File: src/rtl/pong_pkg.sv
// Shared constants and state type for the pong ball datapath.
// Consumed by ball_motion_engine and ball_pixel_pipe.
package pong_pkg;

    localparam int BALL_SIZE = 32;
    localparam int SCR_W     = 640;
    localparam int SCR_H     = 480;

    typedef enum logic [1:0] {
        IDLE = 2'd0,
        PLAY = 2'd1,
        MISS = 2'd2
    } ball_state_t;

endpackage

File: src/rtl/ball_pixel_pipe.sv
// Ball bitmap lookup: offset compute, ROM row address, registered ball_on.
// The ROM returns its row combinationally for the address driven here.
module ball_pixel_pipe
    import pong_pkg::*;
(
    input  logic        clk,
    input  logic        reset,
    input  logic [9:0]  pixel_x,
    input  logic [9:0]  pixel_y,
    input  logic        video_on,
    input  logic [9:0]  ball_x,
    input  logic [9:0]  ball_y,
    input  logic [0:31] rom_data,
    output logic [4:0]  rom_addr,
    output logic        ball_on
);

    logic [10:0] w_ox;
    logic [10:0] w_oy;
    logic        w_in_box;
    logic        r_ball_on;

    // Pixels left of or above the ball wrap to large offsets and fail the box test
    assign w_ox = {1'b0, pixel_x} - {1'b0, ball_x};
    assign w_oy = {1'b0, pixel_y} - {1'b0, ball_y};

    assign w_in_box = video_on
                    && (w_ox < 11'(BALL_SIZE))
                    && (w_oy < 11'(BALL_SIZE));

    assign rom_addr = w_in_box ? w_oy[4:0] : 5'd0;

    always_ff @(posedge clk or posedge reset) begin
        if (reset)
            r_ball_on <= 1'b0;
        else
            r_ball_on <= w_in_box & rom_data[w_ox[4:0]];
    end

    assign ball_on = r_ball_on;

endmodule

File: src/rtl/ball_motion_engine.sv
// Pong ball motion FSM (IDLE/PLAY/MISS), wall and paddle bounces, miss pulses.
// Optional BALL_SPEEDUP_EN: each paddle hit raises speed by one up to MAX_V.
module ball_motion_engine
    import pong_pkg::*;
#(
    parameter int H_MAX       = SCR_W,
    parameter int V_MAX       = SCR_H,
    parameter int PAD_L_X     = 32,
    parameter int PAD_R_X     = 600,
    parameter int PAD_W       = 8,
    parameter int PAD_H       = 72,
    parameter int BALL_V      = 2,
    parameter int MAX_V       = 6,
    parameter int MISS_FRAMES = 60
) (
    input  logic        clk,
    input  logic        reset,
    input  logic [9:0]  pixel_x,
    input  logic [9:0]  pixel_y,
    input  logic        video_on,
    input  logic        frame_tick,
    input  logic        serve,
    input  logic        serve_dir,
    input  logic [9:0]  pad_l_y,
    input  logic [9:0]  pad_r_y,
    output logic [4:0]  rom_addr,
    input  logic [0:31] rom_data,
    output logic        ball_on,
    output logic [9:0]  ball_x,
    output logic [9:0]  ball_y,
    output logic        hit,
    output logic        miss_left,
    output logic        miss_right
);

`ifdef BALL_SPEEDUP_EN
    localparam bit SPEEDUP = 1'b1;
`else
    localparam bit SPEEDUP = 1'b0;
`endif

    localparam logic [10:0] L_BS   = 11'(BALL_SIZE);
    localparam logic [10:0] L_HM   = 11'(H_MAX);
    localparam logic [10:0] L_VM   = 11'(V_MAX);
    localparam logic [10:0] L_LF   = 11'(PAD_L_X + PAD_W);
    localparam logic [10:0] L_RF   = 11'(PAD_R_X);
    localparam logic [10:0] L_PH   = 11'(PAD_H);
    localparam logic [9:0]  L_CX   = 10'((H_MAX - BALL_SIZE) / 2);
    localparam logic [9:0]  L_CY   = 10'((V_MAX - BALL_SIZE) / 2);
    localparam logic [2:0]  L_V0   = 3'(BALL_V);
    localparam logic [2:0]  L_VMAX = 3'(MAX_V);
    localparam logic [7:0]  L_MF   = 8'(MISS_FRAMES - 1);

    ball_state_t r_state, w_state;
    logic [9:0]  r_x, r_y, w_x, w_y;
    logic        r_dx, r_dy, w_dx, w_dy;
    logic [2:0]  r_speed, w_speed, w_speed_hit;
    logic [7:0]  r_cnt, w_cnt;
    logic        r_hit, r_ml, r_mr, w_hit, w_ml, w_mr;

    logic [10:0] w_x11, w_y11, w_sp, w_pl, w_pr;
    logic        w_l_ovl, w_r_ovl;
    logic        w_lhit, w_rhit, w_lmiss, w_rmiss;

    assign w_x11 = {1'b0, r_x};
    assign w_y11 = {1'b0, r_y};
    assign w_sp  = {8'd0, r_speed};
    assign w_pl  = {1'b0, pad_l_y};
    assign w_pr  = {1'b0, pad_r_y};

    assign w_l_ovl = (w_y11 + L_BS > w_pl) && (w_y11 < w_pl + L_PH);
    assign w_r_ovl = (w_y11 + L_BS > w_pr) && (w_y11 < w_pr + L_PH);

    // dx: 1 = right, dy: 1 = down
    assign w_lhit  = !r_dx && (w_x11 >= L_LF)
                   && (w_x11 < L_LF + w_sp) && w_l_ovl;
    assign w_rhit  = r_dx && (w_x11 + L_BS <= L_RF)
                   && (w_x11 + L_BS + w_sp > L_RF) && w_r_ovl;
    assign w_lmiss = !r_dx && (w_x11 < w_sp);
    assign w_rmiss = r_dx && (w_x11 + L_BS + w_sp > L_HM);

    assign w_speed_hit = (SPEEDUP && (r_speed < L_VMAX))
                       ? r_speed + 3'd1 : r_speed;

    always_comb begin
        w_state = r_state;
        w_x     = r_x;
        w_y     = r_y;
        w_dx    = r_dx;
        w_dy    = r_dy;
        w_speed = r_speed;
        w_cnt   = r_cnt;
        w_hit   = 1'b0;
        w_ml    = 1'b0;
        w_mr    = 1'b0;
        unique case (r_state)
            IDLE: begin
                if (serve) begin
                    w_state = PLAY;
                    w_dx    = serve_dir;
                    w_dy    = 1'b1;
                    w_speed = L_V0;
                end
            end
            PLAY: begin
                if (frame_tick) begin
                    if (!r_dy) begin
                        if (w_y11 < w_sp) begin
                            w_y  = '0;
                            w_dy = 1'b1;
                        end else begin
                            w_y = 10'(w_y11 - w_sp);
                        end
                    end else if (w_y11 + L_BS + w_sp > L_VM) begin
                        w_y  = 10'(L_VM - L_BS);
                        w_dy = 1'b0;
                    end else begin
                        w_y = 10'(w_y11 + w_sp);
                    end
                    if (w_lhit) begin
                        w_x     = 10'(L_LF);
                        w_dx    = 1'b1;
                        w_hit   = 1'b1;
                        w_speed = w_speed_hit;
                    end else if (w_rhit) begin
                        w_x     = 10'(L_RF - L_BS);
                        w_dx    = 1'b0;
                        w_hit   = 1'b1;
                        w_speed = w_speed_hit;
                    end else if (w_lmiss) begin
                        w_ml    = 1'b1;
                        w_state = MISS;
                    end else if (w_rmiss) begin
                        w_mr    = 1'b1;
                        w_state = MISS;
                    end else if (r_dx) begin
                        w_x = 10'(w_x11 + w_sp);
                    end else begin
                        w_x = 10'(w_x11 - w_sp);
                    end
                end
            end
            MISS: begin
                if (frame_tick) begin
                    if (r_cnt == L_MF) begin
                        w_state = IDLE;
                        w_x     = L_CX;
                        w_y     = L_CY;
                        w_cnt   = '0;
                    end else begin
                        w_cnt = r_cnt + 8'd1;
                    end
                end
            end
            default: w_state = IDLE;
        endcase
    end

    always_ff @(posedge clk or posedge reset) begin
        if (reset) begin
            r_state <= IDLE;
            r_x     <= L_CX;
            r_y     <= L_CY;
            r_dx    <= 1'b1;
            r_dy    <= 1'b1;
            r_speed <= L_V0;
            r_cnt   <= '0;
            r_hit   <= 1'b0;
            r_ml    <= 1'b0;
            r_mr    <= 1'b0;
        end else begin
            r_state <= w_state;
            r_x     <= w_x;
            r_y     <= w_y;
            r_dx    <= w_dx;
            r_dy    <= w_dy;
            r_speed <= w_speed;
            r_cnt   <= w_cnt;
            r_hit   <= w_hit;
            r_ml    <= w_ml;
            r_mr    <= w_mr;
        end
    end

    assign ball_x     = r_x;
    assign ball_y     = r_y;
    assign hit        = r_hit;
    assign miss_left  = r_ml;
    assign miss_right = r_mr;

    ball_pixel_pipe u_pix (
        .clk      (clk),
        .reset    (reset),
        .pixel_x  (pixel_x),
        .pixel_y  (pixel_y),
        .video_on (video_on),
        .ball_x   (r_x),
        .ball_y   (r_y),
        .rom_data (rom_data),
        .rom_addr (rom_addr),
        .ball_on  (ball_on)
    );

endmodule

File: config.mk
export PLATFORM = ihp-sg13g2
export DESIGN_NAME = ball_motion_engine
export DESIGN_NICKNAME = d
export VERILOG_FILES = /design/src/rtl/pong_pkg.sv /design/src/rtl/ball_pixel_pipe.sv /design/src/rtl/ball_motion_engine.sv
export SDC_FILE = /design/constraint.sdc
export NUM_CORES = 1
export LEC_CHECK = 0
export ABC_AREA = 1
export BUFFER_PORTS_ARGS = -buffer_cell sg13g2_buf_2
export CORE_MARGIN = 22
export CORE_UTILIZATION = 52
export CTS_CLUSTER_DIAMETER = 100
export DETAILED_ROUTE_END_ITERATION = 10
export GPL_ROUTABILITY_DRIVEN = 0
export GPL_TIMING_DRIVEN = 0
export HOLD_SLACK_MARGIN = 0.03
export PLACE_DENSITY = 0.8
export REMOVE_ABC_BUFFERS = 1
export SLEW_MARGIN = 40
export SYNTH_ARGS = -nofsm -noshare
export SYNTH_HDL_FRONTEND = slang
export SYNTH_SLANG_ARGS = --single-unit
File: constraint.sdc
create_clock -name clk -period 1.6 [get_ports clk]
set_input_delay 0.08 -clock clk [delete_from_list [all_inputs] [get_ports clk]]
set_output_delay 0.08 -clock clk [all_outputs]
set_load 0.02 [all_outputs]
Word-level counts from Yosys, hierarchy flattened
Cells that the tools add are included.

Flip-flop bits (word level): 36. Bits in latches: 0. RAM bits: 0. Bits in read-only memories: 0. Output and inout bits: 29. Memories: 0.

$add $sub $neg: 13. Multiply operators: 0. Div/mod/pow operators: 0. Order comparisons: 15. Equality and inequality tests: 13. Shift-type cells: 0. Multiplexer cells: 56. Bitwise logic cells: 2. Reduce and logical (&&, ||, !) cells: 22.

Operators by type and width (number): 2-to-1 mux 10 bit (14); one-hot mux 10 bit (2 select lines) (2); 2-to-1 mux 1 bit (26); adder 10 x 6 -> 11 bit, second input constant (2); adder 10 x 7 -> 11 bit, second input constant (2); adder 11 x 2 -> 11 bit, second input constant (2); > comparator 11 x 10 -> 1 bit (2); > comparator 11 x 10 -> 1 bit, second input constant (2); less-than comparator 10 x 11 -> 1 bit (2); less-than comparator 11 x 6 -> 1 bit, second input constant (2); subtractor 10 x 10 -> 11 bit (2); adder 10 x 2 -> 10 bit, second input constant (2); less-than comparator 10 x 2 -> 1 bit, second input constant (2); subtractor 10 x 2 -> 10 bit, second input constant (2); 2-to-1 mux 2 bit (8); logical AND 1 bit (12); != test 2 bit, second input constant (6); > comparator 11 x 9 -> 1 bit, second input constant (1); less-or-equal comparator 11 x 10 -> 1 bit, second input constant (1); >= comparator 10 x 6 -> 1 bit, second input constant (1); less-than comparator 10 x 6 -> 1 bit, second input constant (1); adder 8 x 1 -> 8 bit, second input constant (1); == test 8 x 6 -> 1 bit, second input constant (1); 2-to-1 mux 8 bit (1); 19 further kinds (24).

Longest topological paths before layout
Gate-level depths: netlist of the first run.

Depth in word-level cells: 10. Depth in mapped cells: 19. Gate-level depth less buffers: 19.

Modules after synthesis
Synthesis of the first run repeated with hierarchy kept, for this count alone.

Cells, all modules: 701. Area total of the unflattened synthesis: 7668.8 um^2.

By module, submodules not included: ball_motion_engine (instances 1, cells each 490, area each 5651.3 um^2); ball_pixel_pipe (instances 1, cells each 211, area each 2017.6 um^2).

Least setup slack after synthesis of the first run
OpenSTA, ideal clock, no wires.

Path type: flip-flop to output port. Start: register r_y[1] (netlist: ball_y[1]). End: output port rom_addr[0]. Arrival time: 1528 ps. Required time: 1520 ps. Slack: -8 ps. Stages on the path, launching flop included: 17. Buffers on the path: 2. Path through: dfrbpq_1 -> buf_8 -> nand2_1 -> a21oi_1 -> nor2b_1 -> nor2b_1 -> nand2_1 -> nand3_1 -> nand3_1 -> nand3_1 -> nand2_1 -> nand2_1 -> nor2_1 -> nor3_1 -> nand3_1 -> buf_1 -> nor2b_1.

Word-level cells in the longest chain between the ends: 4.

Ends and longest elaborated chain: start: declaration (RTL line ball_motion_engine.sv:55) `logic [9:0] r_x, r_y, w_x, w_y;`; start signal: assignment (RTL line ball_motion_engine.sv:174) `r_y <= w_y;`; subtractor 10 x 10 -> 11 bit (RTL line ball_pixel_pipe.sv:25) `assign w_oy = {1'b0, pixel_y} - {1'b0, ball_y};`; less-than comparator 11 x 6 -> 1 bit (RTL line ball_pixel_pipe.sv:29) `&& (w_oy < 11'(BALL_SIZE));`; logical AND 1 bit (RTL line ball_pixel_pipe.sv:29); 2-to-1 mux 5 bit (RTL line ball_pixel_pipe.sv:31) `assign rom_addr = w_in_box ? w_oy[4:0] : 5'd0;`; end: declaration (RTL line ball_motion_engine.sv:26) `output logic [4:0] rom_addr,`.

Every way passes these cells.

Final worst setup path of the first run
Start: register r_y[3] (netlist: ball_y[3]). End: output port rom_addr[3].

Word-level cells in the longest chain between the ends: 4.

Ends and longest elaborated chain (RTL line): subtractor 10 x 10 -> 11 bit * (ball_pixel_pipe.sv:25); less-than comparator 11 x 6 -> 1 bit (ball_pixel_pipe.sv:29); logical AND 1 bit (ball_pixel_pipe.sv:29); 2-to-1 mux 5 bit * (ball_pixel_pipe.sv:31).

Mark *: on every way between the ends. The rest lies on a longest branch, timed or not.

==> impl_metrics.py, run 1 <==
metrics = {
    "synth": {
        "synth.area.top_cells": "dfrbpq_1 (23%), nand2_1 (15%), nor2_1 (8.3%), xnor2_1 (6.5%), o21ai_1 (6.3%)",
        "yosysTopAreaCell": "dfrbpq_1",
        "synth_compound_area_frac": 0.1424,
        "synth-xor-area-share": 0.07902,
        "yosysUniqueCellTypes": 33,
        "ys_ff_latch": 34,
        "synthMuxAreaShare": 0.007408,
        "ys_seq_area_frac": 0.2267,
        "syn_area_per_cell_sq_um": 10.68,
        "syn_inst": 688,
        "yosys.area.top_type_share": 0.2267,
        "yosys.area_share.simple": 0.4279,
        "ys_warn_count": 1,
        "synth_comb_area_leader": "simple AND/OR/NAND/NOR gates",
        "synth_area_sq_mm": 0.007348,
    },
    "global_routing": {
        "antenna_found_initial": 0,
        "busiest_layer": "Metal2",
        "grtUsagemetal2": 0.2410,
        "gr-usage-metal4": 0.001213,
        "first_global_vias": 4539,
        "grt_max_degree": 9,
        "metal3_usage": 0.1440,
        "overflow": 0,
        "grt_usage": 0.09363,
        "grt_pass1_wl_um": 28640,
    },
    "clocking": {
        "clk_latency_ps": 230,
        "tritoncts": "built",
        "clockBufferDepth": 2,
        "cts_sinks": 34,
        "clkTransAtPathRegs_ps": 40,
        "root_buffer": "buf_4",
        "htreeDepth": 3,
        "postCtsHoldBufs": 0,
        "cts_inserted_buffers": 9,
    },
    "power_and_ir_drop": {
        "powerDensity_mw_per_mm2": 663.4,
        "p_leak_nw": 350.5,
        "ir_drop_uv": 11530,
    },
    "min_path": {
        "worst_hold_startpoint": "serve",
        "hp-class": "primary input to flop",
        "whs_path_depth": 3,
        "hold_end": "r_state[0]",
    },
    "setup_path": {
        "rr_endpoint": "ball_x[2]",
        "critPathMaxFanout": 5,
        "required_ps": 1520,
        "worstPathArrival_ps": 1820,
        "critPathKind": "flop to output port",
        "reg2regPathDepth": 17,
        "rr_startpoint": "ball_x[2]",
        "endpoint_kind": "output port",
        "start_kind": "flop",
        "r2r_slack_ps": -140,
    },
    "floorplanning": {
        "pin_count": 107,
        "die_y_um": 162.9,
        "die_w_um": 162.9,
        "n_tap_cell": 0,
        "die_area_sq_mm": 0.02653,
        "core_area_sq_mm": 0.01389,
        "initial_core_util": 0.5289,
        "placementRows": 31,
    },
    "finish": {
        "diodes": 0,
        "nets": 943,
        "utilization": 0.6631,
        "instances_no_fill": 869,
        "syn_to_final_growth_pct": 25.36,
        "drive_above_1_share": 0.2474,
        "nFillCells": 738,
    },
    "outcome": {
        "status": "complete, but fails checks",
        "violations": "setup timing",
    },
    "sta": {
        "drv_fanout": 0,
        "setup_viol": 16,
        "skew_ps": 9.658,
        "tightest_slew_ps": 265.9,
        "hold_viol": 0,
        "finalCritPeriodShare": 1.190,
        "maxSlewHeadroom": 0.8940,
        "period_minus_slack_ps": 1903,
        "grt_setup_unrepaired": "yes",
        "fin_ws_ps": -303.3,
        "drv_slew": 0,
        "clock.fmax_ghz": 0.5254,
    },
    "drt": {
        "dr.pass1.iters": 4,
        "metal4WireLength_um": 1337,
        "vias": 4983,
        "detail_route.wl_per_cell_um": 22.16,
        "viasPerCell": 5.734,
        "routed_wl_um": 19260,
        "dr_wl_metal3_um": 8182,
        "drc": 0,
        "ant_nets": 0,
        "drtIter0Drc": 308,
        "wl_metal2_um": 9733,
    },
    "placed_design": {
        "hpwl_um": 14480,
        "portBuffers": 104,
        "dp_cells": 793,
    },
    "job": {
        "maxCapViolCount": 0,
    },
}
-- kinds of logic after synthesis --
| logic type | Yosys count |
|---|---|
| mux | 3 |
| flops | 34 |
| simple gates | 385 |
| compound gates | 110 |
| buf+inv | 115 |
| xor+xnor | 40 |
| other cells | 1 |
-- report_power, final --
part           switching, mW  internal (mW)  total (mW)
sequential             0.238           1.57        1.81
clock                  0.226          0.217       0.444
combinational           2.22           1.64        3.86
total                   2.68           3.43        6.11
-- layer usage --
layer	vias to the layer above	part of all wire
Metal1	2568	-
Metal2	2167	0.51
Metal3	246	0.42
Metal4	2	0.069
Metal5	-	0.00042
-- metrics by stage --
stage                     hold WS (ps)  setup TNS [ps]  area [sq um]  worst slack (ps)  total power [mW]
after floorplan                  217.6          -197.9          7025            -32.84             4.026
after global placement           271.4           -3249          7969            -251.8             4.713
after detailed placement         283.2           -5850          8150            -367.9             4.888
after CTS                        63.88           -2221          8758            -291.1             5.616
after global routing             65.06           -5423          9212            -463.0             6.549
final                            80.07           -2538          9212            -303.3             6.111
-- cells in the final DEF (no fill, tap or decap), types with 2 or more instances in the layout --
cell type	n
inv_8	2
a21o_1	2
nor4_2	3
nand2_1	135
nor3_1	13
buf_2	113
nand4_1	3
buf_4	14
nor3_2	3
nand3b_1	6
a221oi_1	2
dfrbpq_1	26
a21oi_2	3
nand3_1	41
nor2b_2	4
dfrbpq_2	8
mux2_1	3
nor2_1	68
xor2_1	7
nand2b_1	25
buf_1	62
tielo	2
and2_1	3
buf_8	9
inv_2	8
nor2_2	23
o21ai_1	51
xnor2_1	33
inv_1	84
nor2b_1	34
a21oi_1	38
a22oi_1	14
nand2_2	22
inv_4	2
-- cell usage after synthesis, drive strengths merged --
master,number
o21ai,51
nand3b,6
nand3,41
nor3,16
nor2,91
and2,3
nand4,3
inv,90
a21oi,41
mux2,3
xor2,7
nor4,4
xnor2,33
tielo,1
nor2b,38
a22oi,14
nand2b,25
a21o,2
buf,25
dfrbpq,34
nand2,157
and4,1
a221oi,2
-- flip-flops by register name, summed over array words and instances (netlist names) --
name	count
u_pix.ball_on	1
r_state	2
r_dx	1
r_dy	1
hit	1
r_cnt	8
miss_right	1
miss_left	1
ball_x	9
ball_y	9
-- timing repair --
item / 4_1_cts / 5_1_grt
setup endpoints to repair: 27 / 29
pin swaps: 6 / 32
setup buffers: 37 / 32
resized for setup: 38 / 55
-- area by class of cell --
| cell class | count | area, sq um | area share |
|---|---|---|---|
| Tie cell | 2 | 14.52 | 0.001576 |
| Inverter | 90 | 540.7 | 0.05870 |
| Clock inverter | 6 | 32.66 | 0.003545 |
| Sequential cell | 34 | 1680 | 0.1824 |
| Multi-Input combinational cell | 538 | 5008 | 0.5436 |
| Clock buffer | 9 | 130.6 | 0.01418 |
| Timing Repair Buffer | 190 | 1805 | 0.1960 |
-- worst max path at each step --
| stage | from | end | slack [ps] |
|---|---|---|---|
| after floorplan | ball_y[1] | rom_addr[0] | -30 |
| after global placement | ball_x[6] | ball_x[7] | -250 |
| after detailed placement | ball_y[4] | rom_addr[2] | -370 |
| after CTS | ball_y[3] | rom_addr[2] | -290 |
| after global routing | ball_y[3] | rom_addr[1] | -460 |
| final | ball_y[3] | rom_addr[3] | -300 |
-- critical path, cell delays in order, from the launching register on --
cell and delay, ps:
dfrbpq_2 220, buf_8 90, xnor2_1 90, nor2b_2 140, nor2b_2 50, nand2_2 40, nand3_1 110, nand3_1 100
nand3_1 140, nand2_1 70, nand3_1 90, nor3_2 80, nand3_1 120, buf_4 120, nor2b_1 60, buf_2 110
Power figures use the tool's default switching activity.
==> run 2, diff against run 1 <==
==> constraint.sdc (replaced) <==
create_clock -name clk -period 1.6 [get_ports clk]
set_input_delay 0.4 -clock clk [delete_from_list [all_inputs] [get_ports clk]]
set_output_delay 0.4 -clock clk [all_outputs]
set_load 0.02 [all_outputs]
==> run 2 against run 1 <==
  * The flow still finishes with violations (setup timing)
  * Combinational power about the same
  * Critical path depth increased by 2
  * Maximum frequency decreased by 15%
  * Critical path type is now primary input to output port
  * Largest power group unchanged
==> impl_metrics.py, run 2 (synthesis results as in run 1) <==
metrics = {
    "clocking": {
        "cts_inserted_buffers": 9,
        "clk_latency_ps": 230,
        "tritoncts": "built",
        "clkTransAtPathRegs_ps": 40,
        "clockBufferDepth": 2,
        "root_buffer": "buf_4",
        "htreeDepth": 3,
        "cts_sinks": 34,
    },
    "finish": {
        "final_cell_mix": "nand2_1 (130), buf_2 (111), inv_1 (85)",
        "nets": 940,
        "utilization": 0.6611,
        "regArea_sq_mm": 0.001678,
        "diodes": 0,
        "nFillCells": 751,
        "multiInputGateArea_sq_mm": 0.005026,
        "drive_above_1_share": 0.2540,
        "syn_to_final_growth_pct": 24.99,
        "final_common_cell": "nand2_1",
    },
    "sta": {
        "drv_slew": 0,
        "hold_viol": 0,
        "grt_setup_unrepaired": "yes",
        "finalCritPeriodShare": 1.393,
        "skew_ps": 9.679,
        "tightest_slew_ps": 267.2,
        "setup_viol": 16,
        "drv_fanout": 0,
        "fin_ws_ps": -629.5,
        "maxSlewHeadroom": 0.8934,
        "period_minus_slack_ps": 2230,
        "clock.fmax_ghz": 0.4485,
    },
    "drt": {
        "detail_route.wl_per_cell_um": 22.50,
        "drc": 0,
        "drtIter0Drc": 274,
        "vias": 4958,
        "viasPerCell": 5.725,
        "dr.pass1.iters": 4,
        "routed_wl_um": 19480,
        "ant_nets": 0,
    },
    "global_routing": {
        "antenna_found_initial": 0,
        "grt_max_degree": 9,
        "grt_pass1_wl_um": 29440,
        "grt_usage": 0.09615,
        "first_global_vias": 4596,
        "overflow": 0,
    },
    "floorplanning": {
        "die_w_um": 162.9,
        "pin_count": 107,
        "placementRows": 31,
        "die_area_sq_mm": 0.02653,
        "n_tap_cell": 0,
        "die_y_um": 162.9,
        "core_area_sq_mm": 0.01389,
        "initial_core_util": 0.5289,
    },
    "setup_path": {
        "reg2regPathDepth": 18,
        "rr_startpoint": "ball_x[2]",
        "r2r_slack_ps": -190,
        "endpoint_kind": "output port",
        "critPathMaxFanout": 5,
        "required_ps": 1200,
        "critPathLaunch": "pixel_x[3]",
        "start_kind": "primary input",
        "worstSetupEndpoint": "rom_addr[3]",
        "worstPathArrival_ps": 1830,
        "rr_endpoint": "ball_x[2]",
        "critPathKind": "primary input to output port",
    },
    "placed_design": {
        "hpwl_um": 14480,
        "portBuffers": 104,
        "post-place-ws_ps": -744.0,
    },
    "min_path": {
        "worst_hold_startpoint": "r_cnt[7]",
        "hp-class": "flop to flop",
    },
    "power_and_ir_drop": {
        "p_leak_nw": 350.0,
        "ir_drop_uv": 11500,
        "switching_share": 0.4418,
        "fin_total_pwr_mw": 6.095,
        "internal_power_mw": 3.402,
        "p_clk_frac": 0.073,
        "powerDensity_mw_per_mm2": 663.6,
        "switching_power_mw": 2.692,
        "seqPwrFrac": 0.297,
        "combPwrFrac": 0.629,
    },
    "outcome": {
        "status": "complete, but fails checks",
        "violations": "setup timing",
    },
    "job": {
        "maxCapViolCount": 0,
    },
}
[run 2: changes by cell type in the layout (fill, tap and decap cells not counted), moves of 2 or more]
cell / change
buf_4: +3
nor2_1: -3
nor2_2: +3
nand2_1: -5
buf_1: -3
nand2_2: +5
buf_2: -2
[run 2: repair_timing]
item,4_1_cts,5_1_grt
hold buffers,0,0
resized for setup,48,54
setup endpoints to repair,27,29
setup buffers,49,19
pin swaps,11,28
[run 2: power groups by stage]
stage	Combinational [mW]	Sequential, mW	Clock, mW
2_1_floorplan	2.12	1.90	0
3_3_place_gp	2.78	1.93	0
3_5_place_dp	3.07	1.82	0
4_1_cts	3.48	1.79	0.447
5_1_grt	4.21	1.84	0.491
6_report	3.84	1.81	0.447
[run 2: final cells by class]
class                           instances  share of cell area
Clock buffer                            9             0.01422
Sequential cell                        34              0.1827
Clock inverter                          6            0.003556
Tie cell                                2            0.001580
Multi-Input combinational cell        538              0.5472
Timing Repair Buffer                  187              0.1920
Inverter                               90             0.05867
[run 2: worst max-delay path: stages]
cell and delay, ps:
buf_2 70, xnor2_1 100, nor2b_1 120, nor2b_1 50, nand2_2 50, nand2_1 70
o21ai_1 140, nand3_1 90, nand2_1 70, nand2_1 80, nor2b_1 70, nor2_1 40
nor2_1 60, nand3_1 120, buf_4 120, nor2b_1 60, buf_2 110
[run 2: per-layer routing]
| layer | global-route usage | vias to the layer above | wire length (um) |
|---|---|---|---|
| Metal1 | - | 2555 | - |
| Metal5 | 0 | - | 55 |
| Metal2 | 0.2509 | 2158 | 9971 |
| Metal4 | 0.002599 | 5 | 1371 |
| Metal3 | 0.1443 | 240 | 8085 |
[run 2: how the worst min path moves through the flow]
stage | end | slack, ps | depth (start not counted)
6_report | r_cnt[7] | 300 | 1
5_1_grt | r_cnt[7] | 310 | 1
2_1_floorplan | r_cnt[7] | 260 | 1
3_5_place_dp | r_cnt[7] | 280 | 1
3_3_place_gp | r_cnt[7] | 270 | 1
4_1_cts | r_cnt[7] | 290 | 1
[run 2: through the flow]
stage | instances | setup TNS [ps] | cell area [sq um] | hold WS [ps]
2_1_floorplan | 664 | -2265 | 7025 | 260.2
4_1_cts | 857 | -4040 | 8900 | 294.7
5_1_grt | 866 | -7724 | 9184 | 314.4
6_report | 866 | -4620 | 9184 | 297.2
3_5_place_dp | 793 | -7787 | 8150 | 283.2
3_3_place_gp | 768 | -5887 | 7969 | 271.4
